This design was run with a modified .lib file in place of the original IHP SG13G2 PDK's. Gate delays, capacitances and power were changed (see the excerpt below), so these are not the results of the original IHP SG13G2. The PDK's .lef, .gds and wire RC files are unchanged.

<file path="src/rtl/pc_pkg.sv">
// Shared types and command decode for the pc_stack program counter.
// Used by pc_stack and pc_ret_stack via import pc_pkg::*.
package pc_pkg;

    typedef enum logic [2:0] {
        PC_HOLD,
        PC_INC,
        PC_LOAD,
        PC_CALL,
        PC_RET
    } pc_op_e;

    // Call on a full stack degrades to a plain load; ret on empty holds.
    function automatic pc_op_e pc_decode(
        input logic load,
        input logic call,
        input logic ret,
        input logic inc,
        input logic full,
        input logic empty
    );
        pc_op_e op;
        if (load)      op = PC_LOAD;
        else if (call) op = full  ? PC_LOAD : PC_CALL;
        else if (ret)  op = empty ? PC_HOLD : PC_RET;
        else if (inc)  op = PC_INC;
        else           op = PC_HOLD;
        return op;
    endfunction

endpackage

</file>
<file path="src/rtl/pc_ret_stack.sv">
// LIFO return-address storage with level counter for pc_stack.
// Push when full and pop when empty are ignored.
module pc_ret_stack
    import pc_pkg::*;
#(
    parameter int WIDTH = 16,
    parameter int DEPTH = 8,
    localparam int LW = $clog2(DEPTH + 1)
) (
    input  logic             clk,
    input  logic             reset_n,
    input  logic             push_i,
    input  logic             pop_i,
    input  logic [WIDTH-1:0] data_i,
    output logic [WIDTH-1:0] top_o,
    output logic [LW-1:0]    level_o,
    output logic             full_o,
    output logic             empty_o
);

    localparam int IW = (DEPTH > 1) ? $clog2(DEPTH) : 1;

    logic [WIDTH-1:0] mem_q [DEPTH];
    logic [LW-1:0]    level_q, level_d;
    logic [IW-1:0]    wr_idx, rd_idx;
    logic             do_push, do_pop;

    assign full_o  = (level_q == LW'(DEPTH));
    assign empty_o = (level_q == '0);
    assign level_o = level_q;

    assign do_push = push_i && !full_o;
    assign do_pop  = pop_i && !empty_o;

    assign wr_idx = IW'(level_q);
    assign rd_idx = IW'(level_q - 1'b1);
    assign top_o  = empty_o ? '0 : mem_q[rd_idx];

    always_comb begin
        level_d = level_q;
        if (do_push)     level_d = level_q + 1'b1;
        else if (do_pop) level_d = level_q - 1'b1;
    end

    always_ff @(posedge clk) begin
        if (!reset_n) level_q <= '0;
        else          level_q <= level_d;
    end

    // Storage needs no reset: entries above level are never read.
    always_ff @(posedge clk) begin
        if (do_push) begin
            for (int i = 0; i < DEPTH; i++) begin
                if (wr_idx == IW'(i)) mem_q[i] <= data_i;
            end
        end
    end

endmodule

</file>
<file path="src/rtl/pc_stack.sv">
// Program counter with return-address stack (call/ret), sticky errors.
// Define PC_STACK_ERR_EN to enable overflow/underflow flags and err_clr.
module pc_stack
    import pc_pkg::*;
#(
    parameter int WIDTH = 16,
    parameter int DEPTH = 8,
    localparam int LW = $clog2(DEPTH + 1)
) (
    input  logic             clk,
    input  logic             reset_n,
    input  logic [WIDTH-1:0] in,
    input  logic             load,
    input  logic             inc,
    input  logic             call,
    input  logic             ret,
    input  logic             err_clr,
    output logic [WIDTH-1:0] out,
    output logic [LW-1:0]    level,
    output logic             full,
    output logic             empty,
    output logic             overflow,
    output logic             underflow
);

    logic [WIDTH-1:0] out_q, out_d;
    logic [WIDTH-1:0] pc_inc, top;
    logic             push, pop;
    pc_op_e           op;

    assign pc_inc = out_q + WIDTH'(1);
    assign op     = pc_decode(load, call, ret, inc, full, empty);
    assign out    = out_q;

    pc_ret_stack #(
        .WIDTH (WIDTH),
        .DEPTH (DEPTH)
    ) u_stack (
        .clk     (clk),
        .reset_n (reset_n),
        .push_i  (push),
        .pop_i   (pop),
        .data_i  (pc_inc),
        .top_o   (top),
        .level_o (level),
        .full_o  (full),
        .empty_o (empty)
    );

    always_comb begin
        out_d = out_q;
        push  = 1'b0;
        pop   = 1'b0;
        unique case (op)
            PC_LOAD: out_d = in;
            PC_CALL: begin
                out_d = in;
                push  = 1'b1;
            end
            PC_RET: begin
                out_d = top;
                pop   = 1'b1;
            end
            PC_INC:  out_d = pc_inc;
            default: out_d = out_q;
        endcase
    end

    always_ff @(posedge clk) begin
        if (!reset_n) out_q <= '0;
        else          out_q <= out_d;
    end

`ifdef PC_STACK_ERR_EN
    logic ovf_q, ovf_d, unf_q, unf_d;
    logic ovf_ev, unf_ev;

    assign ovf_ev = !load && call && full;
    assign unf_ev = !load && !call && ret && empty;

    // A fresh error in the clearing cycle keeps the flag set.
    always_comb begin
        ovf_d = ovf_q;
        unf_d = unf_q;
        if (err_clr) begin
            ovf_d = 1'b0;
            unf_d = 1'b0;
        end
        if (ovf_ev) ovf_d = 1'b1;
        if (unf_ev) unf_d = 1'b1;
    end

    always_ff @(posedge clk) begin
        if (!reset_n) begin
            ovf_q <= 1'b0;
            unf_q <= 1'b0;
        end else begin
            ovf_q <= ovf_d;
            unf_q <= unf_d;
        end
    end

    assign overflow  = ovf_q;
    assign underflow = unf_q;
`else
    logic err_clr_unused;
    assign err_clr_unused = err_clr;
    assign overflow  = 1'b0;
    assign underflow = 1'b0;
`endif

endmodule

</file>
<file path="config.mk">
export PLATFORM = ihp-sg13g2
export DESIGN_NAME = pc_stack
export DESIGN_NICKNAME = d
export VERILOG_FILES = /design/src/rtl/pc_pkg.sv /design/src/rtl/pc_ret_stack.sv /design/src/rtl/pc_stack.sv
export SDC_FILE = /design/constraint.sdc
export NUM_CORES = 1
export LEC_CHECK = 0
export BUFFER_PORTS_ARGS = -buffer_cell sg13g2_buf_4
export CORE_AREA = 18 18 189 225
export CTS_BUF_LIST = sg13g2_buf_8
export DETAILED_ROUTE_END_ITERATION = 6
export DIE_AREA = 0 0 207 243
export HOLD_SLACK_MARGIN = 0.08
export LIB_FILES = /design/modified/sg13g2_stdcell_typ_1p20V_25C.lib
export PLACE_DENSITY = 0.7
export RECOVER_POWER = 25
export SLEW_MARGIN = 20
export SYNTH_ARGS = -nofsm -noshare
export SYNTH_HDL_FRONTEND = slang
export SYNTH_HIERARCHICAL = 1
export SYNTH_SLANG_ARGS = --single-unit
</file>
<file path="constraint.sdc">
create_clock -name clk -period 2.65 [get_ports clk]
set_input_delay 0.265 -clock clk [delete_from_list [all_inputs] [get_ports clk]]
set_output_delay 0.265 -clock clk [all_outputs]
set_load 0.005 [all_outputs]
</file>
<file path="ihp-sg13g2_excerpts/config.mk">
# Some lines of ihp-sg13g2/config.mk
# The design's config.mk overrides what is set with ?=.
export DONT_USE_CELLS += \
sg13g2_lgcp_1 \
sg13g2_sighold \
sg13g2_slgcp_1 \
sg13g2_dfrbp_2
export CORE_MARGIN ?= 17.5
export PLACE_DENSITY ?= 0.65
export MIN_ROUTING_LAYER    ?= Metal2
export MAX_ROUTING_LAYER    ?= Metal5
</file>
<file path="ihp-sg13g2_excerpts/tech.lef">
# Some lines of ihp-sg13g2/lef/sg13g2_tech.lef
LAYER Metal1
  TYPE ROUTING ;
  DIRECTION HORIZONTAL ;
  PITCH 0.42 ;
  WIDTH 0.16 ;
END Metal1
LAYER Metal2
  TYPE ROUTING ;
  DIRECTION VERTICAL ;
  PITCH 0.48 ;
  WIDTH 0.20 ;
END Metal2
LAYER Metal3
  TYPE ROUTING ;
  DIRECTION HORIZONTAL ;
  PITCH 0.42 ;
  WIDTH 0.20 ;
END Metal3
LAYER Metal4
  TYPE ROUTING ;
  DIRECTION VERTICAL ;
  PITCH 0.48 ;
  WIDTH 0.20 ;
END Metal4
LAYER Metal5
  TYPE ROUTING ;
  DIRECTION HORIZONTAL ;
  PITCH 0.42 ;
  WIDTH 0.20 ;
END Metal5
# Some lines of ihp-sg13g2/lef/sg13g2_stdcell.lef
SITE CoreSite
  CLASS CORE ;
  SIZE 0.48 BY 3.78 ;
END CoreSite
</file>
<file path="ihp-sg13g2_excerpts/setRC.tcl">
# Some lines of ihp-sg13g2/setRC.tcl
# kohm/um and pF/um, for estimates until the routed wires are extracted.
set_layer_rc -layer Metal2 -resistance 2.53519E-03 -capacitance 1.69121E-04
set_layer_rc -layer Metal3 -resistance 1.54329E-03 -capacitance 1.82832E-04
set_layer_rc -layer Metal4 -resistance 6.31424E-04 -capacitance 1.66454E-04
set_layer_rc -layer Metal5 -resistance 6.84051E-04 -capacitance 8.57431E-05
set_wire_rc -signal -resistance 2.07259E-03 -capacitance 1.73072E-04
set_wire_rc -clock -resistance 2.48603E-03 -capacitance 1.44812E-04
</file>
<file path="ihp-sg13g2_excerpts/modified/cells.lib">
/* Modified .lib (not the original IHP SG13G2 values) */
/* Excerpt of the modified library that the flow read. It holds, for a selection of cell families,
   the type with the most instances after synthesis (run 1). Some cells of the worst setup path
   after synthesis (run 1) are included. Delay tables are given for some arcs of that path, cut to
   the rows and columns near its slews and loads. Where several tables fit an arc's edges, the
   slowest sets its delay; tables that set no delay on this path are left out. Further tables are
   examples, with their first few index points only. Other cells, attributes and tables are omitted.
   */
/* /design/modified/sg13g2_stdcell_typ_1p20V_25C.lib (modified) */
library (sg13g2_stdcell_typ_1p20V_25C) {
  delay_model : table_lookup;
  capacitive_load_unit (1,pf);
  leakage_power_unit : "1pW";
  time_unit : "1ns";
  voltage_unit : "1V";
  nom_voltage : 1.2;
  power_lut_template (POWER_7x7ds1) {
    variable_1 : input_transition_time;
    variable_2 : total_output_net_capacitance;
  }
  lu_table_template (TIMING_DELAY_7x7ds1) {
    variable_1 : input_net_transition;
    variable_2 : total_output_net_capacitance;
  }
  power_lut_template (passive_POWER_7x1ds1) {
    variable_1 : input_transition_time;
  }
  cell (sg13g2_a221oi_1) {
    area : 14.5152;
    pin (Y) {
      direction : "output";
      function : "!((A1*A2)+(B1*B2)+C1)";
      timing () {
        related_pin : "B2";
        timing_sense : negative_unate;
        timing_type : combinational;
        when : "(A1 * !A2 * B1 * !C1)";
        cell_rise (TIMING_DELAY_7x7ds1) {
          index_1 ("0.0186, 0.0966");
          index_2 ("0.001, 0.0234, 0.039");
          values ( \
            "0.12129, 0.346797, 0.501893", \
            "0.153982, 0.381477, 0.536949" \
          );
        }
      }
    }
    pin (A1) {
      direction : "input";
      capacitance : 0.00350053;
    }
    pin (A2) {
      direction : "input";
      capacitance : 0.00354291;
    }
    pin (B1) {
      direction : "input";
      capacitance : 0.00345095;
    }
    pin (B2) {
      direction : "input";
      capacitance : 0.0035643;
    }
    pin (C1) {
      direction : "input";
      capacitance : 0.00336996;
    }
  }
  cell (sg13g2_a22oi_1) {
    area : 10.8486;
    cell_leakage_power : 286.062;
    pin (Y) {
      direction : "output";
      function : "!((A1*A2)+(B1*B2))";
    }
    pin (A1) {
      direction : "input";
      capacitance : 0.00366226;
    }
    pin (A2) {
      direction : "input";
      capacitance : 0.00365291;
    }
    pin (B1) {
      direction : "input";
      capacitance : 0.00358469;
    }
    pin (B2) {
      direction : "input";
      capacitance : 0.00355816;
    }
  }
  cell (sg13g2_and2_1) {
    area : 9.072;
    cell_leakage_power : 166.508;
    pin (X) {
      direction : "output";
      function : "(A*B)";
      timing () {
        related_pin : "A";
        timing_sense : positive_unate;
        timing_type : combinational;
        cell_rise (TIMING_DELAY_7x7ds1) {
          index_1 ("0.0186, 0.0966, 0.174");
          index_2 ("0.001, 0.0234");
          values ( \
            "0.0921535, 0.187764", \
            "0.136897, 0.233861", \
            "0.166259, 0.264371" \
          );
        }
      }
    }
    pin (A) {
      direction : "input";
      capacitance : 0.00366129;
    }
    pin (B) {
      direction : "input";
      capacitance : 0.00365201;
    }
  }
  cell (sg13g2_buf_1) {
    area : 7.2576;
    cell_leakage_power : 208.499;
    pin (X) {
      direction : "output";
      function : "A";
    }
    pin (A) {
      direction : "input";
      capacitance : 0.0024671;
    }
  }
  cell (sg13g2_buf_16) {
    area : 45.36;
    pin (X) {
      direction : "output";
      function : "A";
      timing () {
        related_pin : "A";
        timing_sense : positive_unate;
        timing_type : combinational;
        cell_rise (TIMING_DELAY_7x7ds1) {
          index_1 ("0.0966, 0.174, 0.3294");
          index_2 ("0.001, 0.3744, 0.624");
          values ( \
            "0.123565, 0.222784, 0.280822", \
            "0.155794, 0.257675, 0.315455", \
            "0.202662, 0.310162, 0.367477" \
          );
        }
      }
    }
    pin (A) {
      direction : "input";
      capacitance : 0.0185844;
    }
  }
  cell (sg13g2_dfrbpq_1) {
    area : 48.9888;
    cell_leakage_power : 520.726;
    pin (Q) {
      direction : "output";
      function : "IQ";
      timing () {
        related_pin : "CLK";
        timing_sense : non_unate;
        timing_type : rising_edge;
        cell_rise (TIMING_DELAY_7x7ds1) {
          index_1 ("0.0186, 0.0966");
          index_2 ("0.0234, 0.039");
          values ( \
            "0.217125, 0.259575", \
            "0.254508, 0.297071" \
          );
        }
      }
    }
    pin (CLK) {
      direction : "input";
      capacitance : 0.00337901;
      internal_power () {
        rise_power (passive_POWER_7x1ds1) {
          index_1 ("0.0186, 0.0966, 0.174");
          values ( \
            "0.0114887, 0.0110869, 0.0111144" \
          );
        }
      }
    }
    pin (D) {
      direction : "input";
      capacitance : 0.00173194;
    }
    pin (RESET_B) {
      direction : "input";
      capacitance : 0.00620573;
    }
    ff (IQ,IQN) {
      clear : "RESET_B'";
      clocked_on : "CLK";
      next_state : "D";
    }
  }
  cell (sg13g2_inv_1) {
    area : 5.4432;
    cell_leakage_power : 85.6844;
    pin (Y) {
      direction : "output";
      function : "!(A)";
      timing () {
        related_pin : "A";
        timing_sense : negative_unate;
        timing_type : combinational;
        cell_rise (TIMING_DELAY_7x7ds1) {
          index_1 ("0.0186, 0.0966");
          index_2 ("0.001, 0.0234, 0.039");
          values ( \
            "0.0252946, 0.104423, 0.157609", \
            "0.0489951, 0.156676, 0.211981" \
          );
        }
      }
    }
    pin (A) {
      direction : "input";
      capacitance : 0.00358431;
    }
  }
  cell (sg13g2_mux2_1) {
    area : 18.144;
    cell_leakage_power : 310.387;
    pin (X) {
      direction : "output";
      function : "(!S*A0)+(S*A1)";
      timing () {
        related_pin : "A0";
        timing_sense : positive_unate;
        timing_type : combinational;
        cell_rise (TIMING_DELAY_7x7ds1) {
          index_1 ("0.0186, 0.0966, 0.174");
          index_2 ("0.001, 0.0234");
          values ( \
            "0.068431, 0.1296", \
            "0.0991918, 0.160649", \
            "0.120124, 0.182355" \
          );
        }
      }
      internal_power () {
        related_pin : "S";
        rise_power (POWER_7x7ds1) {
          index_1 ("0.0186, 0.0966, 0.174");
          index_2 ("0.001, 0.0234, 0.039");
          values ( \
            "0.00989368, 0.0103085, 0.0103385", \
            "0.00979412, 0.0101879, 0.0102516", \
            "0.00976011, 0.0100768, 0.0101439" \
          );
        }
      }
    }
    pin (A0) {
      direction : "input";
      capacitance : 0.00428205;
    }
    pin (A1) {
      direction : "input";
      capacitance : 0.0044423;
    }
    pin (S) {
      direction : "input";
      capacitance : 0.00777748;
    }
  }
  cell (sg13g2_nand2_1) {
    area : 7.2576;
    cell_leakage_power : 155.179;
    pin (Y) {
      direction : "output";
      function : "!(A*B)";
    }
    pin (A) {
      direction : "input";
      capacitance : 0.00392486;
    }
    pin (B) {
      direction : "input";
      capacitance : 0.00405024;
    }
  }
  cell (sg13g2_nand2b_1) {
    area : 9.072;
    pin (Y) {
      direction : "output";
      function : "!(!A_N*B)";
      timing () {
        related_pin : "A_N";
        timing_sense : positive_unate;
        timing_type : combinational;
        cell_fall (TIMING_DELAY_7x7ds1) {
          index_1 ("0.0966, 0.174");
          index_2 ("0.0234, 0.039, 0.0648");
          values ( \
            "0.237444, 0.317093, 0.448404", \
            "0.26259, 0.342241, 0.473616" \
          );
        }
      }
    }
    pin (A_N) {
      direction : "input";
      capacitance : 0.00304936;
    }
    pin (B) {
      direction : "input";
      capacitance : 0.0041145;
    }
  }
  cell (sg13g2_nor2_1) {
    area : 7.2576;
    cell_leakage_power : 95.362;
    pin (Y) {
      direction : "output";
      function : "!(A+B)";
    }
    pin (A) {
      direction : "input";
      capacitance : 0.00462183;
    }
    pin (B) {
      direction : "input";
      capacitance : 0.00443697;
    }
  }
  cell (sg13g2_nor2_2) {
    area : 10.8864;
    pin (Y) {
      direction : "output";
      function : "!(A+B)";
      timing () {
        related_pin : "B";
        timing_sense : negative_unate;
        timing_type : combinational;
        cell_rise (TIMING_DELAY_7x7ds1) {
          index_1 ("0.174, 0.3294, 0.6408");
          index_2 ("0.001, 0.0234, 0.039");
          values ( \
            "0.0870044, 0.226258, 0.297395", \
            "0.107509, 0.286996, 0.373362", \
            "0.134431, 0.373128, 0.485694" \
          );
        }
      }
    }
    pin (A) {
      direction : "input";
      capacitance : 0.00882105;
    }
    pin (B) {
      direction : "input";
      capacitance : 0.00851857;
    }
  }
  cell (sg13g2_o21ai_1) {
    area : 9.072;
    cell_leakage_power : 127.906;
    pin (Y) {
      direction : "output";
      function : "!((A1+A2)*B1)";
      timing () {
        related_pin : "A2";
        timing_sense : negative_unate;
        timing_type : combinational;
        cell_fall (TIMING_DELAY_7x7ds1) {
          index_1 ("0.174, 0.3294, 0.6408");
          index_2 ("0.001, 0.0234");
          values ( \
            "0.11366, 0.298455", \
            "0.136356, 0.368756", \
            "0.159917, 0.474791" \
          );
        }
      }
      internal_power () {
        related_pin : "B1";
        rise_power (POWER_7x7ds1) {
          index_1 ("0.0186, 0.0966");
          index_2 ("0.001, 0.0234, 0.039");
          values ( \
            "0.00267552, 0.00348686, 0.00347482", \
            "0.00243322, 0.00311398, 0.00317555" \
          );
        }
      }
    }
    pin (A1) {
      direction : "input";
      capacitance : 0.00387728;
    }
    pin (A2) {
      direction : "input";
      capacitance : 0.00384169;
    }
    pin (B1) {
      direction : "input";
      capacitance : 0.00369107;
    }
  }
  cell (sg13g2_or3_1) {
    area : 12.7008;
    pin (X) {
      direction : "output";
      function : "(A+B+C)";
      timing () {
        related_pin : "A";
        timing_sense : positive_unate;
        timing_type : combinational;
        cell_rise (TIMING_DELAY_7x7ds1) {
          index_1 ("0.0186, 0.0966");
          index_2 ("0.001, 0.0234");
          values ( \
            "0.075531, 0.15467", \
            "0.123367, 0.202968" \
          );
        }
      }
    }
    pin (A) {
      direction : "input";
      capacitance : 0.00272394;
    }
    pin (B) {
      direction : "input";
      capacitance : 0.00265401;
    }
    pin (C) {
      direction : "input";
      capacitance : 0.00252323;
    }
  }
  cell (sg13g2_or4_1) {
    area : 14.5152;
    cell_leakage_power : 203.539;
    pin (X) {
      direction : "output";
      function : "(A+B+C+D)";
    }
    pin (A) {
      direction : "input";
      capacitance : 0.00271724;
    }
    pin (B) {
      direction : "input";
      capacitance : 0.00262201;
    }
    pin (C) {
      direction : "input";
      capacitance : 0.00258761;
    }
    pin (D) {
      direction : "input";
      capacitance : 0.0025014;
    }
  }
  cell (sg13g2_tiehi) {
    area : 7.2576;
    cell_leakage_power : 115.552;
    pin (L_HI) {
      direction : "output";
      function : "1";
    }
  }
  cell (sg13g2_xnor2_1) {
    area : 14.5152;
    cell_leakage_power : 243.459;
    pin (Y) {
      direction : "output";
      function : "!(A^B)";
      timing () {
        related_pin : "A";
        timing_sense : non_unate;
        timing_type : combinational;
        cell_rise (TIMING_DELAY_7x7ds1) {
          index_1 ("0.0186, 0.0966");
          index_2 ("0.001, 0.0234");
          values ( \
            "0.0636434, 0.218106", \
            "0.0958672, 0.255742" \
          );
        }
      }
    }
    pin (A) {
      direction : "input";
      capacitance : 0.00775807;
    }
    pin (B) {
      direction : "input";
      capacitance : 0.00702187;
    }
  }
}
</file>
(results with the modified .lib)
# Word level (Yosys, flattened, before mapping)

Memories as Yosys holds them, arrays and structs flattened.
Cells that the tools add are included.

Add/subtract/negate cells: 3
Equal/unequal tests: 12
Reduce and logical (&&, ||, !) cells: 16
Multiplexer cells: 57

Operators by type and width:

| kind                                              | count |
|---|---|
| 2-to-1 mux 16 bit                                 | 8 |
| OR reduction 16 bit                               | 7 |
| one-hot mux 16 bit (3 select lines)               | 1 |
| 2-to-1 mux 1 bit                                  | 35 |
| 2-to-1 mux 3 bit                                  | 11 |
| adder 16 x 1 -> 16 bit (second input constant)    | 1 |
| == test 3 bit (second input constant)             | 5 |
| == test 3 x 2 -> 1 bit (second input constant)    | 4 |
| 2-to-1 mux 4 bit                                  | 2 |
| == test 3 x 1 -> 1 bit (second input constant)    | 2 |
| adder 4 x 1 -> 4 bit (second input constant)      | 1 |
| == test 4 bit (second input constant)             | 1 |
| zero test 4 bit                                   | 1 |
| subtractor 4 x 1 -> 4 bit (second input constant) | 1 |
| zero test 3 bit                                   | 1 |
| nonzero test 3 bit                                | 1 |
| logical AND 1 bit                                 | 2 |
| zero test 1 bit                                   | 2 |
| nonzero test 2 bit                                | 1 |
| OR reduction 2 bit                                | 1 |

Flip-flop bits (word level): 20
Word-level logic and storage cells: 91
Bits of input ports: 23
Output and inout port bits: 24
Memory bits (writable): 128
Memories: 1

Memories:

| memory        | words | width | read ports | clocked after memory_dff | write ports | RTL line           | source |
|---|---|---|---|---|---|---|---|
| u_stack.mem_q | 8     | 16    | 1          | 0                        | 1           | pc_ret_stack.sv:23 | `logic [WIDTH-1:0] mem_q [DEPTH];` |

# Logic depth before layout (Yosys ltp)

Gate-level depths: netlist (run 1).

Depth after elaboration: 18
Mapped depth: 12
Mapped depth without buffers: 8

# By module

The synthesis (run 1) kept the hierarchy.

Modules (own cells, without submodules):

| module       | cells an instance | area an instance (µm²) | instances | seq. area each (µm²) |
|---|---|---|---|---|
| pc_ret_stack | 431               | 11,589.8               | 1         | 6,466.5 |
| pc_stack     | 211               | 2,813.9                | 1         | 783.8 |

# Worst setup path after synthesis (run 1)

No wires, ideal clock.

Kind: flip-flop to flip-flop
Start: reg u_stack.level_q[0], in the netlist u_stack/level_o[0]
End: reg u_stack.level_q[2], in the netlist u_stack/level_o[2]
Path buffers: 4
Clock period less this slack: 2.186 ns
Library setup time: 0.140 ns
Setup slack: 0.464 ns
Arrival time: 2.046 ns
Required time: 2.510 ns
Stages on the path, launching flop included: 12
Cells stage by stage: dfrbpq_1 buf_16 or3_1 buf_4 nor2_1 buf_1 nand2b_1 nor2_2 buf_1 o21ai_1 a21o_1 a221oi_1

Cells in the longest elaborated chain, start to end: 9
Elaborated cells between the ends (all ways): 20
Those cells by class: add/sub (2); eq/ne (3); mux (9); reduce/logical (6)

RTL lines:

| item                           | RTL line           | source |
|---|---|---|
| start, declared                | pc_ret_stack.sv:24 | `logic [LW-1:0] level_q, level_d;` |
| start signal, assigned         | pc_ret_stack.sv:47 | `else level_q <= level_d;` |
| zero test 4 bit                | pc_ret_stack.sv:29 | `assign empty_o = (level_q == '0);` |
| via empty                      | pc_stack.sv:21     | `output logic empty,` |
| 2-to-1 mux 3 bit (2 in series) | pc_pkg.sv:25       | `else if (ret) op = empty ? PC_HOLD : PC_RET;` |
| 2-to-1 mux 3 bit               | pc_pkg.sv:24       | `else if (call) op = full ? PC_LOAD : PC_CALL;` |
| 2-to-1 mux 3 bit               | pc_pkg.sv:23       | `if (load) op = PC_LOAD;` |
| == test 3 bit                  | pc_stack.sv:54     | `unique case (op)` |
| 2-to-1 mux 1 bit               | pc_stack.sv:54     |  |
| via pop                        | pc_stack.sv:28     | `logic push, pop;` |
| logical AND 1 bit              | pc_ret_stack.sv:33 | `assign do_pop = pop_i && !empty_o;` |
| nonzero test 2 bit (no line)   | --                 |  |

The timed path passes the listed nets, and every way through them passes these cells. The select of a mux whose other input is x is not followed.
A chain may end at the register's enable or synchronous reset.

# Worst setup path in the final report (run 1)

Start: reg u_stack.level_q[1], in the netlist u_stack/level_o[1]
End: reg out_q[9], in the netlist out[9]

Cells in the longest elaborated chain, start to end: 8
Elaborated cells between the ends (all ways): 17
Those cells by class: add/sub (1); eq/ne (5); mux (7); reduce/logical (3); memory (1)

RTL lines:

| item                                                                             | RTL line       | source |
|---|---|---|
| parallel branches: the longest is 8 deep, another holds memory read (8 x 16 bit) | --             |  |
| end signal, assigned                                                             | pc_stack.sv:71 | `else out_q <= out_d;` |
| end, declared                                                                    | pc_stack.sv:26 | `logic [WIDTH-1:0] out_q, out_d;` |

Several ways; the timed one is not identified.

# The excerpt's cells in the synthesized netlist (run 1)

Instances and area:

| cell                          | count | area of all instances (µm²) |
|---|---|---|
| dfrbpq_1                      | 148   | 7,250.3 |
| mux2_1                        | 129   | 2,340.6 |
| o21ai_1                       | 31    | 281.2 |
| inv_1                         | 27    | 147.0 |
| buf_1                         | 26    | 188.7 |
| a22oi_1                       | 21    | 227.8 |
| nand2_1                       | 19    | 137.9 |
| nor2_1                        | 18    | 130.6 |
| a221oi_1                      | 13    | 188.7 |
| xnor2_1                       | 13    | 188.7 |
| nand2b_1                      | 11    | 99.8 |
| buf_16                        | 6     | 272.2 |
| and2_1                        | 6     | 54.4 |
| or4_1                         | 5     | 72.6 |
| or3_1                         | 2     | 25.4 |
| nor2_2                        | 2     | 21.8 |
| tiehi                         | 2     | 14.5 |
| types not in the excerpt (20) | 163   | 2,761.5 |
| all cells                     | 642   | 14,403.7 |

# Cell delays on the worst setup path before layout (run 1)

No wires, ideal clock.

Kind: flip-flop to flip-flop
Launch clock arrival: 0.0000 ns

Arcs:

| cell     | pins     | edge in and out | input slew (ns) | output load (pF) | cell delay (ns) | arrival at the output (ns) |
|---|---|---|---|---|---|---|
| dfrbpq_1 | CLK -> Q | rise -> rise    | 0.0000          | 0.0239           | 0.2096          | 0.2096 |
| buf_16   | A -> X   | rise -> rise    | 0.1030          | 0.0358           | 0.1355          | 0.3451 |
| or3_1    | A -> X   | rise -> rise    | 0.0353          | 0.0042           | 0.0971          | 0.4422 |
| buf_4    | A -> X   | rise -> rise    | 0.0351          | 0.0199           | 0.1257          | 0.5678 |
| nor2_1   | B -> Y   | rise -> fall    | 0.0498          | 0.0074           | 0.0674          | 0.6353 |
| buf_1    | A -> X   | fall -> fall    | 0.0631          | 0.0293           | 0.1856          | 0.8209 |
| nand2b_1 | A_N -> Y | fall -> fall    | 0.1288          | 0.0243           | 0.2527          | 1.0736 |
| nor2_2   | B -> Y   | fall -> rise    | 0.1947          | 0.0350           | 0.2888          | 1.3624 |
| buf_1    | A -> X   | rise -> rise    | 0.2561          | 0.0321           | 0.2798          | 1.6421 |
| o21ai_1  | A2 -> Y  | rise -> fall    | 0.1850          | 0.0030           | 0.1323          | 1.7745 |
| a21o_1   | B1 -> X  | fall -> fall    | 0.0748          | 0.0035           | 0.1364          | 1.9108 |
| a221oi_1 | B2 -> Y  | fall -> rise    | 0.0335          | 0.0017           | 0.1348          | 2.0456 |

Arrival time: 2.0456 ns
Required time: 2.5097 ns
Setup slack: 0.4641 ns

(results with the modified .lib)
==> results of run 1 <==
==> stage by stage <==
step / power (mW) / instances / worst slack [ps]
floorplan: 4.10 / 789 / 464
global placement: 4.23 / 840 / 323
detailed placement: 4.24 / 840 / 261
CTS: 7.42 / 902 / 233
global route: 7.58 / 902 / 20.5
finish: 7.39 / 902 / 157
==> registers in the layout, summed over array words and instances, names as in the netlist <==
register         count
u_stack/level_o      4
u_stack/mem_q      128
out                 16
==> cell type report <==
type | count | area (µm²)
clock buffer | 49 | 1160
clock inverter | 12 | 65.3
sequential | 148 | 7250
tie | 150 | 1090
timing repair buffer | 123 | 1230
fill | 1926 | 17900
multi-input combinational | 393 | 5930
inverter | 27 | 147
==> cells in the mapped netlist <==
| library cell | instances | area share |
|---|---|---|
| nor3_2 | 1 | 0.0011 |
| buf_1 | 26 | 0.013 |
| nand2b_1 | 11 | 0.0069 |
| tielo | 1 | 0.00050 |
| inv_1 | 27 | 0.010 |
| a21oi_1 | 12 | 0.0076 |
| a22oi_1 | 21 | 0.016 |
| or4_1 | 5 | 0.0050 |
| buf_8 | 12 | 0.020 |
| xor2_1 | 3 | 0.0030 |
| a221oi_1 | 13 | 0.013 |
| or3_1 | 2 | 0.0018 |
| and4_1 | 3 | 0.0030 |
| xnor2_1 | 13 | 0.013 |
| and2_1 | 6 | 0.0038 |
| and3_1 | 1 | 0.00088 |
| nand3b_1 | 12 | 0.011 |
| nor2b_2 | 2 | 0.0018 |
| nor4_1 | 2 | 0.0015 |
| mux4_1 | 31 | 0.082 |
| nor2_1 | 18 | 0.0091 |
| dfrbpq_1 | 148 | 0.50 |
| nor4_2 | 1 | 0.0015 |
| tiehi | 2 | 0.0010 |
| nor2b_1 | 4 | 0.0025 |
| nand2_1 | 19 | 0.0096 |
| buf_2 | 16 | 0.010 |
| buf_4 | 11 | 0.011 |
| nor2_2 | 2 | 0.0015 |
| or2_1 | 4 | 0.0025 |
| a21o_1 | 5 | 0.0044 |
| o21ai_1 | 31 | 0.020 |
| nand4_1 | 12 | 0.0091 |
| mux2_1 | 129 | 0.16 |
| buf_16 | 6 | 0.019 |
| nor3_1 | 17 | 0.011 |
| nand3_1 | 13 | 0.0082 |
==> worst max-delay path by stage <==
stage                             startpoint                    to
after floorplan           u_stack/level_o[0]    u_stack/level_o[2]
after global placement    u_stack/level_o[1]  u_stack/mem_q[5][11]
after detailed placement  u_stack/level_o[1]  u_stack/mem_q[5][11]
after CTS                 u_stack/level_o[1]  u_stack/mem_q[5][11]
after global routing      u_stack/level_o[1]                out[9]
final                     u_stack/level_o[1]                out[9]
==> placed cells by master, fill, tap and decap left out <==
cell type / count
a21o_1: 5
a21oi_1: 12
a221oi_1: 13
a22oi_1: 21
and2_1: 6
and3_1: 1
and4_1: 3
buf_1: 70
buf_2: 11
buf_4: 23
buf_8: 50
dfrbpq_1: 148
dlygate4sd2_1: 17
dlygate4sd3_1: 1
inv_1: 39
mux2_1: 129
mux4_1: 31
nand2_1: 19
nand2b_1: 11
nand3_1: 13
nand3b_1: 12
nand4_1: 12
nor2_1: 19
nor2_2: 1
nor2b_1: 4
nor2b_2: 2
nor3_1: 17
nor3_2: 1
nor4_1: 2
nor4_2: 1
o21ai_1: 31
or2_1: 4
or3_1: 2
or4_1: 5
tiehi: 148
tielo: 2
xnor2_1: 13
xor2_1: 3
==> cell families (layout without fill, tap and decap cells) <==
logic type / after synthesis / in the layout
AO/OA/AOI/OAI: 82 / 82
XOR/XNOR: 16 / 16
buffers and inverters: 98 / 211
flip-flops: 148 / 148
multiplexers: 160 / 160
other: 3 / 150
AND/OR/NAND/NOR: 135 / 135
==> metal layers <==
metal	vias to the layer above	wire, µm	part of all wire	GRT usage
Metal2	2597	14400	0.53	0.185
Metal3	119	12000	0.44	0.117
Metal1	2841	-	-	-
Metal4	4	866	0.032	0
Metal5	-	28	0.0010	0
==> worst min-delay path, cell delays in order <==
cell and delay, ps:
buf_4 80, a21oi_1 80, a21oi_1 80
==> where the power goes <==
part | internal [mW] | switching [mW]
Clock | 2.38 | 0.817
Sequential | 3.45 | 0.111
Combinational | 0.358 | 0.274
==> results.py, run 1 <==
metrics = {
    "status": {
        "status": "finished, violations left",
        "violations": "max-fanout violations",
    },
    "synthesis": {
        "synth_area_per_cell_um2": 22.4,
        "synth_comb_area_leader": "multiplexers",
        "synth_seq_cells": 148,
        "synthMuxAreaShare": 0.245,
        "synthDistinctLibCells": 37,
        "synthXorXnorAreaFrac": 0.0161,
        "syn_area_um2": 14400,
        "ys_seq_area_frac": 0.503,
        "synth_compound_area_frac": 0.0604,
        "netlist_instances": 642,
        "synthSimpleGateAreaFrac": 0.0911,
        "ys_warn_count": 4,
    },
    "worst_setup_path": {
        "crit_family": "simple AND/OR/NAND/NOR gates",
        "cp.required_ps": 2920,
        "worstPathMaxFanout": 8,
        "slowest_delay_ps": 530,
        "reg2reg_depth": 8,
        "cp-end-kind": "register",
        "startpoint_type": "register",
        "crit_type": "register to register",
        "r2r-start": "u_stack/level_o[1]",
        "cp_num_buf_inv": 2,
        "cp_num_cells": 8,
        "slowest_stage": "nor2_1",
        "arrival_ps": 2770,
        "crit_chain": "or3_1 -> nor2_1 -> nand2b_1 -> nor2_1 -> buf_8 -> buf_1 -> a221oi_1 -> a221oi_1",
        "r2r_slack_ps": 160,
        "worstReg2RegEnd": "out[9]",
    },
    "global_routing": {
        "antenna_found_initial": 0,
        "grt-ovfl-total": 0,
        "grt_first_pass_wirelength_um": 42100,
        "grt_max_degree": 17,
        "grt_pass1_vias": 5870,
        "grt_util_all_layers": 0.0739,
    },
    "placed_design": {
        "port-buffer-count": 43,
        "place.gp.congestion": 0.454,
        "dp_hpwl_um": 20300,
        "placed_area_um2": 15700,
    },
    "sta": {
        "setup_viol": 0,
        "setup_tns_ps": 0,
        "rsz0062_at_grt": "false",
        "skew_ps": 10.4,
        "hold_violations": 0,
        "finalCritPeriodShare": 0.941,
        "drv_fanout": 1,
        "min_period_ps": 2490,
        "finalMaxSlewViolations": 0,
        "fmax_mhz": 401,
        "worst_pin_slew_ps": 653,
        "slew_headroom": 0.740,
        "worst_hold_slack_ps": 104,
    },
    "clock_network": {
        "post-cts-setup-buffers": 0,
        "cts-root-buf": "buf_8",
        "cts_max_level": 5,
        "cts_resized": 0,
        "clk_pin_slew_worst_paths_ps": 40,
        "clock_sinks": 148,
        "cts_buffers": 49,
        "clock_latency_ps": 430,
        "cts_tree": "done",
        "holdBufCountCts": 1,
        "clockBufferDepth": 3,
    },
    "floorplanning": {
        "coreArea_um2": 34800,
        "initial_core_util": 0.414,
        "die_area_um2": 50300,
        "io_pins": 47,
        "die_y_um": 243,
        "die_x_um": 207,
        "n_tap_cell": 0,
        "std_cell_rows": 54,
    },
    "cells_and_area": {
        "syn_to_final_growth_pct": 17.1,
        "drive_gt1_frac": 0.0987,
        "final_cell_area_um2": 16900,
        "fin_nets": 915,
        "fin_util": 0.485,
        "n_antenna_cell": 0,
    },
    "routing": {
        "wl_um": 27300,
        "vias": 5561,
        "detail-route-antenna-nets": 0,
        "avgRoutedWirePerCell_um": 30.3,
        "drtIter0Drc": 310,
        "vias_per_cell": 6.17,
        "drc": 0,
        "drt_pass1_iterations": 4,
    },
    "hold_path": {
        "holdPathEnd": "out[2]",
        "min-delay-path-class": "input port to register",
        "hp-start": "in[2]",
        "whs_path_depth": 3,
    },
    "pwr": {
        "powerDensity_nw_per_um2": 438,
        "cellLeakagePower_nw": 2310,
        "ir_drop_v": 0.00617,
    },
    "flow_run": {
        "cap_violations": 0,
    },
}
Power figures use the tool's default switching activity.
==> run 2: changes to the inputs <==
--- a/config.mk
+++ b/config.mk
@@ -6,10 +6,10 @@
 export NUM_CORES = 1
 export LEC_CHECK = 0
 export BUFFER_PORTS_ARGS = -buffer_cell sg13g2_buf_4
-export CORE_AREA = 18 18 189 225
+export CORE_AREA = 25 25 196 232
 export CTS_BUF_LIST = sg13g2_buf_8
 export DETAILED_ROUTE_END_ITERATION = 6
-export DIE_AREA = 0 0 207 243
+export DIE_AREA = 0 0 221 257
 export HOLD_SLACK_MARGIN = 0.08
 export LIB_FILES = /design/modified/sg13g2_stdcell_typ_1p20V_25C.lib
 export PLACE_DENSITY = 0.7
(results with the modified .lib)
==> results.py, run 2 (synthesis results as in run 1) <==
metrics = {
    "flow_run": {
        "cap_violations": 0,
    },
    "floorplanning": {
        "n_tap_cell": 0,
        "die_area_um2": 56800,
        "die_x_um": 221,
        "coreArea_um2": 34800,
        "io_pins": 47,
        "initial_core_util": 0.414,
        "std_cell_rows": 54,
        "die_y_um": 257,
    },
    "pwr": {
        "ir_drop_v": 0.00615,
        "cellLeakagePower_nw": 2300,
        "powerDensity_nw_per_um2": 436,
    },
    "sta": {
        "fmax_mhz": 419,
        "worst_hold_slack_ps": 149,
        "drv_fanout": 1,
        "worst_pin_slew_ps": 641,
        "rsz0062_at_grt": "false",
        "finalCritPeriodShare": 0.900,
        "min_period_ps": 2390,
        "setup_viol": 0,
        "finalMaxSlewViolations": 0,
        "slew_headroom": 0.744,
        "hold_violations": 0,
        "setup_tns_ps": 0,
        "skew_ps": 9.75,
    },
    "status": {
        "status": "finished, violations left",
        "violations": "max-fanout violations",
    },
    "clock_network": {
        "cts_max_level": 5,
        "post-cts-setup-buffers": 0,
        "clk_pin_slew_worst_paths_ps": 40,
        "clockBufferDepth": 3,
        "clock_sinks": 148,
        "cts_tree": "done",
        "clock_latency_ps": 430,
        "cts_buffers": 49,
        "cts-root-buf": "buf_8",
    },
    "routing": {
        "wl_um": 28100,
        "drt_pass1_iterations": 5,
        "avgRoutedWirePerCell_um": 31.2,
        "vias": 5588,
        "vias_per_cell": 6.20,
        "drtIter0Drc": 242,
        "drc": 0,
        "detail-route-antenna-nets": 0,
    },
    "global_routing": {
        "use_metal4": 0,
        "use_metal3": 0.102,
        "grt_pass1_vias": 5893,
        "top_usage_layer": "Metal2",
        "metal2_usage": 0.178,
        "grt_util_all_layers": 0.0680,
        "grt_first_pass_wirelength_um": 43200,
        "antenna_found_initial": 0,
        "grt-ovfl-total": 0,
        "grt_max_degree": 17,
    },
    "cells_and_area": {
        "fin_nets": 915,
        "drive_gt1_frac": 0.101,
        "final_cell_mix": "dfrbpq_1, tiehi, mux2_1",
        "syn_to_final_growth_pct": 17.2,
        "top_register": "u_stack/mem_q",
        "n_antenna_cell": 0,
        "largest_register_ff_count": 128,
    },
    "worst_setup_path": {
        "worstPathMaxFanout": 8,
        "cp-end-kind": "register",
        "arrival_ps": 2700,
        "startpoint_type": "register",
        "slowest_stage": "buf_1",
        "reg2reg_depth": 8,
        "crit_type": "register to register",
        "cp.required_ps": 2960,
        "crit_chain": "or3_1 -> nor2_1 -> nor3_1 -> buf_1 -> nand2_1 -> nor2_1 -> buf_1 -> mux2_1",
        "slowest_delay_ps": 390,
    },
    "hold_path": {
        "whs_path_depth": 3,
        "min-delay-path-class": "input port to register",
    },
    "placed_design": {
        "place.gp.congestion": 0.516,
        "port-buffer-count": 43,
        "dp_hpwl_um": 21500,
    },
}
==> run 2: cell count changes in the layout (fill, tap and decap cells not counted) <==
| cell | delta |
|---|---|
| dlygate4sd3_1 | +1 |
| nor2_2 | +1 |
| buf_8 | -1 |
| buf_2 | +2 |
| buf_1 | -3 |
| dlygate4sd2_1 | +1 |
| nor2_1 | -1 |
==> run 2: power breakdown <==
group	switching, mW	total, mW	internal (mW)
clock	0.781	3.16	2.38
sequential	0.118	3.57	3.45
combinational	0.275	0.631	0.356
==> run 2: area by class of cell <==
type                       count  area (µm²)
clock buffer                  49        1160
clock inverter                12        65.3
fill                        1934       17900
inverter                      27         147
multi-input combinational    393        5940
sequential                   148        7250
tie                          150        1090
timing repair buffer         123        1230
==> run 2: repair_timing <==
| item | CTS | global route |
|---|---|---|
| gates resized for setup | 0 | 3 |
| hold buffers | 1 | 1 |
| hold endpoints to repair | 2 | 1 |
| setup endpoints to repair | 0 | 20 |
==> run 2: metrics by stage <==
stage / total power, mW / util / setup WS (ps) / cells / area, µm²
after global placement: 4.23 / 0.450 / 67.4 / 839 / 15600
after CTS: 7.39 / 0.485 / 79.0 / 901 / 16900
after global routing: 7.56 / 0.485 / 41.2 / 902 / 16900
final: 7.36 / 0.485 / 264 / 902 / 16900
after floorplan: 4.10 / - / 464 / 789 / 15500
after detailed placement: 4.24 / 0.450 / 81.5 / 839 / 15600
==> run 2: critical path, delay by kind of cell, from the launching register on <==
kind / cells / cell delay (ps)
multiplexers: 1 / 210
flip-flops: 1 / 320
buffers and inverters: 2 / 630
AND/OR/NAND/NOR: 5 / 1110
==> run 2: worst paths after layout <==
check                      startpoint                    to  slack [ps]
hold reg to reg   u_stack/mem_q[5][2]   u_stack/mem_q[5][2]         310
setup / recovery   u_stack/level_o[1]  u_stack/mem_q[1][13]         260
hold / removal                  in[7]                out[7]         150
setup reg to reg   u_stack/level_o[1]  u_stack/mem_q[1][13]         260
==> run 2: routing by layer <==
layer	vias to the layer above	wire length, µm
Metal3	128	11600
Metal4	2	816
Metal1	2839	-
Metal5	-	12
Metal2	2619	15700
==> run 3: changes to the inputs <==
--- a/config.mk
+++ b/config.mk
@@ -5,14 +5,14 @@
 export SDC_FILE = /design/constraint.sdc
 export NUM_CORES = 1
 export LEC_CHECK = 0
-export BUFFER_PORTS_ARGS = -buffer_cell sg13g2_buf_4
 export CORE_AREA = 25 25 196 232
 export CTS_BUF_LIST = sg13g2_buf_8
 export DETAILED_ROUTE_END_ITERATION = 6
 export DIE_AREA = 0 0 221 257
+export DONT_BUFFER_PORTS = 1
 export HOLD_SLACK_MARGIN = 0.08
 export LIB_FILES = /design/modified/sg13g2_stdcell_typ_1p20V_25C.lib
-export PLACE_DENSITY = 0.7
+export PLACE_DENSITY = 0.69
 export RECOVER_POWER = 25
 export SLEW_MARGIN = 20
 export SYNTH_ARGS = -nofsm -noshare
(results with the modified .lib)
==> results.py, run 3 (synthesis results as in run 1) <==
metrics = {
    "worst_setup_path": {
        "arrival_ps": 2630,
        "cp.required_ps": 2960,
        "worstPathMaxFanout": 8,
        "crit_type": "register to register",
        "slowest_delay_ps": 640,
        "startpoint_type": "register",
        "cp-end-kind": "register",
        "crit_chain": "nand3_1 -> nor4_2 -> xor2_1 -> mux2_1",
        "r2r-start": "out[6]",
        "r2r_slack_ps": 330,
        "reg2reg_depth": 4,
        "worstReg2RegEnd": "u_stack/mem_q[0][14]",
        "slowest_stage": "xor2_1",
    },
    "routing": {
        "drtIter0Drc": 305,
        "detail-route-antenna-nets": 0,
        "wl_um": 28700,
        "drc": 0,
        "vias_per_cell": 6.28,
        "drt_pass1_iterations": 4,
        "vias": 5426,
        "avgRoutedWirePerCell_um": 33.2,
    },
    "pwr": {
        "ir_drop_v": 0.00414,
        "total_power_mw": 7.35,
        "cellLeakagePower_nw": 2370,
        "powerDensity_nw_per_um2": 449,
    },
    "hold_path": {
        "holdPathEnd": "out[0]",
        "hp-start": "in[0]",
        "min-delay-path-class": "input port to register",
        "whs_path_depth": 2,
    },
    "cells_and_area": {
        "drive_gt1_frac": 0.0824,
        "final_cell_mix": "dfrbpq_1, tiehi, mux2_1",
        "fillerInstances": 1939,
        "syn_to_final_growth_pct": 13.7,
        "largest_register_ff_count": 128,
        "fin_nets": 875,
        "top_register": "u_stack/mem_q",
        "final_cell_area_um2": 16400,
    },
    "sta": {
        "worst_pin_slew_ps": 711,
        "rsz0062_at_grt": "false",
        "min_period_ps": 2320,
        "setup_viol": 0,
        "finalMaxSlewViolations": 0,
        "drv_fanout": 1,
        "slew_headroom": 0.716,
        "worst_hold_slack_ps": 128,
        "hold_violations": 0,
        "fmax_mhz": 431,
        "setup_tns_ps": 0,
        "skew_ps": 7.98,
        "setup_slack_ps": 330,
        "finalCritPeriodShare": 0.875,
    },
    "global_routing": {
        "antenna_found_initial": 2,
        "grt_first_pass_wirelength_um": 42500,
        "grt_max_degree": 17,
        "grt_pass1_vias": 5717,
        "grt_util_all_layers": 0.0675,
        "grt-ovfl-total": 0,
    },
    "clock_network": {
        "clock_sinks": 148,
        "clk_pin_slew_worst_paths_ps": 40,
        "clockBufferDepth": 3,
        "cts_buffers": 49,
        "cts_max_level": 5,
        "cts_resized": 0,
        "cts-root-buf": "buf_8",
        "clock_latency_ps": 430,
        "cts_tree": "done",
    },
    "floorplanning": {
        "die_y_um": 257,
        "die_area_um2": 56800,
        "std_cell_rows": 54,
        "die_x_um": 221,
        "initial_core_util": 0.414,
        "coreArea_um2": 34800,
        "io_pins": 47,
        "n_tap_cell": 0,
    },
    "status": {
        "status": "finished, violations left",
        "violations": "max-fanout violations",
    },
    "placed_design": {
        "place_ws_ps": 354,
        "place.gp.congestion": 0.510,
        "port-buffer-count": 0,
        "placed_area_um2": 15000,
        "dp_hpwl_um": 21000,
    },
    "flow_run": {
        "cap_violations": 0,
    },
}
## run 3: metrics by stage
step | utilization | instances
2_1_floorplan | - | 789
3_3_place_gp | 0.431 | 790
3_5_place_dp | 0.431 | 790
4_1_cts | 0.470 | 860
5_1_grt | 0.471 | 864
6_report | 0.471 | 864
## run 3: layout make-up
type / count / area [µm²] / area share
multi-input cells: 393 / 5940 / 0.363
inverters: 27 / 147 / 0.00898
diodes: 2 / 10.9 / 0.000665
clock inverters: 12 / 65.3 / 0.00399
tie cells: 150 / 1090 / 0.0665
flip-flops and latches: 148 / 7250 / 0.443
repair buffers: 83 / 719 / 0.0439
clock buffers: 49 / 1160 / 0.0706
## run 3: routing by layer
layer / GRT usage / wire (µm) / vias up
Metal5: 0 / 21 / -
Metal4: 0.000233 / 615 / 4
Metal2: 0.173 / 15600 / 2558
Metal3: 0.104 / 12400 / 116
Metal1: - / - / 2748
## run 3: how the worst max path moves through the flow
stage / from / end / slack [ps] / cells past startpoint
global placement: out[6] / u_stack/mem_q[0][14] / 370 / 4
detailed placement: out[6] / u_stack/mem_q[0][14] / 350 / 4
floorplan: u_stack/level_o[0] / u_stack/level_o[2] / 460 / 11
global route: u_stack/level_o[1] / out[4] / 130 / 9
CTS: out[6] / u_stack/mem_q[0][14] / 360 / 4
finish: out[6] / u_stack/mem_q[0][14] / 330 / 4
## run 3: critical path, delay by kind of cell, from the launching register on
family,cells,cell delay (ps)
mux,1,200
flops,1,310
xor+xnor,1,640
simple gates,2,1050
## run 3: power breakdown
part,internal (mW),switching (mW),total (mW)
logic,0.322,0.265,0.587
registers,3.45,0.117,3.57
clock network,2.38,0.810,3.19
## run 3: timing repair
action,in CTS,in global routing
hold endpoints to repair,17,0
hold buffers,9,0
setup buffers,0,0
